### config.mk
export PLATFORM = asap7
export DESIGN_NAME = pipe_register_file
export DESIGN_NICKNAME = d
export VERILOG_FILES = /design/src/rtl/pipe_register_file.sv
export SDC_FILE = /design/constraint.sdc
export NUM_CORES = 2
export LEC_CHECK = 0
export ABC_AREA = 1
export BUFFER_PORTS_ARGS = -buffer_cell BUFx2_ASAP7_75t_R
export CORE_AREA = 1.2 1.2 75.6 75.8
export CORNER = BC
export DETAILED_ROUTE_END_ITERATION = 7
export DIE_AREA = 0 0 76.8 77
export PLACE_DENSITY = 0.47
export SYNTH_ARGS = -nofsm -noshare
export SYNTH_HDL_FRONTEND = slang
export SYNTH_SLANG_ARGS = --single-unit
### constraint.sdc
# times in ps, capacitances in fF
create_clock -name clk -period 5970 [get_ports clk]
set_input_delay 597 -clock clk [delete_from_list [all_inputs] [get_ports clk]]
set_output_delay 597 -clock clk [all_outputs]
set_load 5 [all_outputs]
### src/rtl/pipe_register_file.sv
// Integer register file with two combinational read ports, one write-back port and a
// write-back scoreboard. Define RF_BYPASS_EN to forward same-cycle write-back data to the reads.
module pipe_register_file #(
    parameter int XLEN = 64,
    parameter int NREG = 32,
    parameter int AW   = 5
) (
    input  logic            clk,
    input  logic            reset,
    input  logic [AW-1:0]   rs1_addr,
    input  logic [AW-1:0]   rs2_addr,
    output logic [XLEN-1:0] rs1_data,
    output logic [XLEN-1:0] rs2_data,
    output logic            rs1_busy,
    output logic            rs2_busy,
    output logic            hazard,
    input  logic            issue_en,
    input  logic [AW-1:0]   issue_rd,
    input  logic            wb_en,
    input  logic [AW-1:0]   wb_addr,
    input  logic [XLEN-1:0] wb_data,
    output logic [AW:0]     busy_cnt
);

    logic [XLEN-1:0] regs [NREG];
    logic [NREG-1:0] busy;
    logic [NREG-1:0] busy_next;
    logic [AW:0]     busy_cnt_q;
    logic            cnt_inc;
    logic            cnt_dec;
    logic            issue_act;
    logic            wb_act;

    assign issue_act = issue_en && (issue_rd != '0);
    assign wb_act    = wb_en && (wb_addr != '0);

    // Issue is applied after write-back so a same-cycle new producer keeps the register busy.
    always_comb begin
        busy_next = busy;
        if (wb_act)
            busy_next[wb_addr] = 1'b0;
        if (issue_act)
            busy_next[issue_rd] = 1'b1;
        busy_next[0] = 1'b0;
    end

    // The count tracks the popcount incrementally: only 0->1 and 1->0 transitions move it.
    assign cnt_inc = issue_act && !busy[issue_rd];
    assign cnt_dec = wb_act && busy[wb_addr] && !(issue_act && (issue_rd == wb_addr));

    always_ff @(posedge clk or posedge reset) begin
        if (reset) begin
            for (int i = 0; i < NREG; i++)
                regs[i] <= '0;
            busy       <= '0;
            busy_cnt_q <= '0;
        end else begin
            if (wb_act)
                regs[wb_addr] <= wb_data;
            busy       <= busy_next;
            busy_cnt_q <= busy_cnt_q + {{AW{1'b0}}, cnt_inc} - {{AW{1'b0}}, cnt_dec};
        end
    end

    assign busy_cnt = busy_cnt_q;

`ifdef RF_BYPASS_EN
    logic byp1;
    logic byp2;

    assign byp1 = !reset && wb_act && (wb_addr == rs1_addr);
    assign byp2 = !reset && wb_act && (wb_addr == rs2_addr);

    // A same-cycle issue to the bypassed register keeps its registered busy state visible.
    assign rs1_data = (rs1_addr == '0) ? '0 : (byp1 ? wb_data : regs[rs1_addr]);
    assign rs2_data = (rs2_addr == '0) ? '0 : (byp2 ? wb_data : regs[rs2_addr]);
    assign rs1_busy = busy[rs1_addr] && !(byp1 && !(issue_en && (issue_rd == rs1_addr)));
    assign rs2_busy = busy[rs2_addr] && !(byp2 && !(issue_en && (issue_rd == rs2_addr)));
`else
    assign rs1_data = (rs1_addr == '0) ? '0 : regs[rs1_addr];
    assign rs2_data = (rs2_addr == '0) ? '0 : regs[rs2_addr];
    assign rs1_busy = busy[rs1_addr];
    assign rs2_busy = busy[rs2_addr];
`endif

    assign hazard = rs1_busy || rs2_busy;

endmodule
==> flow_summary.json <==
{
  "min_period_ps": 1752,
  "clockRootBuffer": "BUFx16f",
  "holdWs_ps": 45.88,
  "postCtsSetupBuffers": 0,
  "ys_seq_area_share_pct": 42.14,
  "ff_latch_area_um2": 766.1,
  "syn_inst": 13810,
  "run_status": "finished with violations",
  "r2r_setup_slack_ps": 5682,
  "cts_buffer_depth": 4,
  "worstPathRequired_ps": 5373,
  "io_buffers": 224,
  "wl_m3_um": 33280,
  "first_iter_violations": 4526,
  "p_clk_share_pct": 32.6,
  "leakagePower_nw": 874.1,
  "ys_top_cells_by_area": "DFFASRHQNx1 42%, AO21x1 14%, OA21x2 9.7%",
  "dr.max_layer_used": "M6",
  "crit_start": "rs1_addr[1]",
  "synth_flop_cell": "DFFASRHQNx1",
  "dr.pass1.iters": 6,
  "clk-insertion-delay-late_ps": 109,
  "antenna_cells": 0,
  "htreeDepth": 3,
  "arrival_ps": 1155,
  "via_per_inst": 9.312,
  "final_util_pct": 35.27,
  "initial_core_util_pct": 32.93,
  "final_cell_mix": "2959 x AO21x1, 2021 x DFFASRHQNx1, 2021 x TIEHIx1",
  "hp-class": "reg2reg",
  "grt_pass1_vias": 119100,
  "vdd_drop_max_mv": 0.4336,
  "drt-m2-wl_um": 26840,
  "hold_violations": 0,
  "max_slew_margin_pct": -12.77,
  "clkSlewWorstSetupHoldPaths_ps": 15,
  "nets": 15190,
  "internal_power_w": 0.001095,
  "route.m4.wl_um": 7638,
  "fin_crit_sh_pct": 29.35,
  "placeableCoreArea_um2": 5521,
  "hold_buffers": 0,
  "cts_tree": "built",
  "multi_input_area_um2": 887.9,
  "overflow": 0,
  "max_cap_viol_count": 0,
  "critPathLaunchType": "input port",
  "finalSetupTns_ps": 0,
  "wl_per_cell_um": 4.313,
  "numCtsBuffers": 121,
  "power.net_switching_w": 0.0005122,
  "grt_first_pass_wirelength_um": 92450,
  "die_y_um": 77,
  "track_usage_pct": 13.39,
  "reg2reg_to": "busy_cnt[4]$_DFF_PP0_",
  "finalSetupViolCount": 0,
  "ant_nets": 0,
  "max_freq_mhz": 570.6,
  "finClkSkew_ps": 3.355,
  "p_per_area_nw_per_um2": 825.7,
  "ys_warn_count": 1,
  "p_seq_share_pct": 39.4,
  "nFillCells": 27520,
  "synth_top_area_cell": "DFFASRHQNx1",
  "drt-total-wl_um": 69110,
  "rows": 275,
  "swShare_pct": 31.85,
  "drcViolationCount": 0,
  "place_congestion": 0.5740,
  "pin_count": 225,
  "worstSetupPathType": "in2out",
  "synth_area_per_cell_um2": 0.1317,
  "ys_ff_latch": 2021,
  "r2r-start": "busy[18]$_DFF_PP0_",
  "die_w_um": 76.80,
  "drive_above_1_share_pct": 18.92,
  "ctsResizeCount": 0,
  "netlist.area_leader.share_pct": 42.14,
  "violations": "max-slew violations",
  "worstPathMaxFanout": 63,
  "die_area_um2": 5914,
  "async_flop_share_pct": 100.0,
  "cp-end-kind": "output port",
  "rsz0062_at_grt": "false",
  "drv_slew": 66,
  "hpwl_um": 39590,
  "area_growth_pct": 7.107,
  "cts.sinks": 2021,
  "netlist_area_um2": 1818,
  "cp-endpoint": "rs1_data[11]",
  "worst_pin_slew_ps": 360.9,
  "comb_power_share_pct": 28.0,
  "vias": 149200,
  "layout_commonest_cell": "AO21x1",
  "yosys.cell_types.count": 41,
  "worst_r2r_path_depth": 12,
  "grt_max_degree": 108
}
-- registers in the layout, indices dropped and copies added (netlist names) --
register / flops
busy: 31
busy_cnt: 6
regs: 1984
-- synthesized netlist by cell type, types with 7 or more instances --
cell and n:
OAI22x1 40, INVx1 1469, AO21x1 2959, AOI21x1 209, OA21x2 1728, AOI221x1 130
AO221x1 602, NAND2x1 1136, AOI211x1 10, AND3x1 27, NOR2x1 1451, DFFASRHQNx1 2021
BUFx2 1353, OA211x2 296, AOI22x1 13, AND4x1 40, AND2x2 20, OA22x2 16
BUFx3 13, INVx2 7, OAI21x1 132, NAND3x1 11, AO32x1 75
-- critical path, stage by stage --
cell	delay [ps]
BUFx4	26
INVx6	39
NAND2x2	55
INVx6	33
BUFx3	51
BUFx6f	50
AO221x1	43
OA211x2	25
NOR2x1	11
NOR2x1	9
AO21x1	25
BUFx2	24
-- area by class of cell --
type                    instances  area share [%]
clock buffers                 188           3.266
tie cells                    2021           4.539
inverters                    1479           3.365
well taps                     827           1.238
repair buffers                521           2.497
flip-flops and latches       2021           39.34
multi-input cells            8933           45.59
clock inverters                35          0.1625
-- power groups by stage --
stage / Sequential [W] / Combinational, W / Clock, W
floorplan: 0.000715 / 0.000382 / 0
global placement: 0.000642 / 0.000443 / 0
detailed placement: 0.000641 / 0.000444 / 0
CTS: 0.000632 / 0.000445 / 0.000528
global route: 0.000638 / 0.000468 / 0.000543
finish: 0.000633 / 0.000451 / 0.000525
-- per-layer routing --
| metal | global-route usage, % | up-vias |
|---|---|---|
| M7 | 0 | - |
| M6 | 0.009359 | 0 |
| M5 | 1.700 | 8 |
| M4 | 3.408 | 570 |
| M3 | 27.18 | 10720 |
| M2 | 32.95 | 90360 |
| M1 | - | 47570 |
-- worst min-delay path by stage --
stage | from | end | depth (start not counted)
final | busy_cnt[5]$_DFF_PP0_ | busy_cnt[5]$_DFF_PP0_ | 2
after global routing | busy_cnt[5]$_DFF_PP0_ | busy_cnt[5]$_DFF_PP0_ | 2
after CTS | busy_cnt[5]$_DFF_PP0_ | busy_cnt[5]$_DFF_PP0_ | 2
after detailed placement | busy_cnt[5]$_DFF_PP0_ | busy_cnt[5]$_DFF_PP0_ | 2
after global placement | busy_cnt[5]$_DFF_PP0_ | busy_cnt[5]$_DFF_PP0_ | 2
after floorplan | busy_cnt[5]$_DFF_PP0_ | busy_cnt[5]$_DFF_PP0_ | 2
-- stage by stage --
| stage | instance area (um^2) | instances | total power (W) | setup slack (ps) |
|---|---|---|---|---|
| after floorplan | 1907 | 15830 | 0.001097 | 1449 |
| after global placement | 1878 | 15790 | 0.001085 | 4278 |
| after detailed placement | 1878 | 15790 | 0.001085 | 4270 |
| after CTS | 1945 | 16020 | 0.001606 | 4269 |
| after global routing | 1947 | 16030 | 0.001649 | 4208 |
| final | 1947 | 16030 | 0.001608 | 4218 |
-- kinds of logic after synthesis --
kind of cell | synth area share [%]
other cells | 0.002406
compound gates | 35.48
buf+inv | 9.138
flops | 42.14
fa+ha+maj | 0.01123
simple gates | 13.14
xor+xnor | 0.08901
No activity file was read; power rests on OpenSTA's default activity.
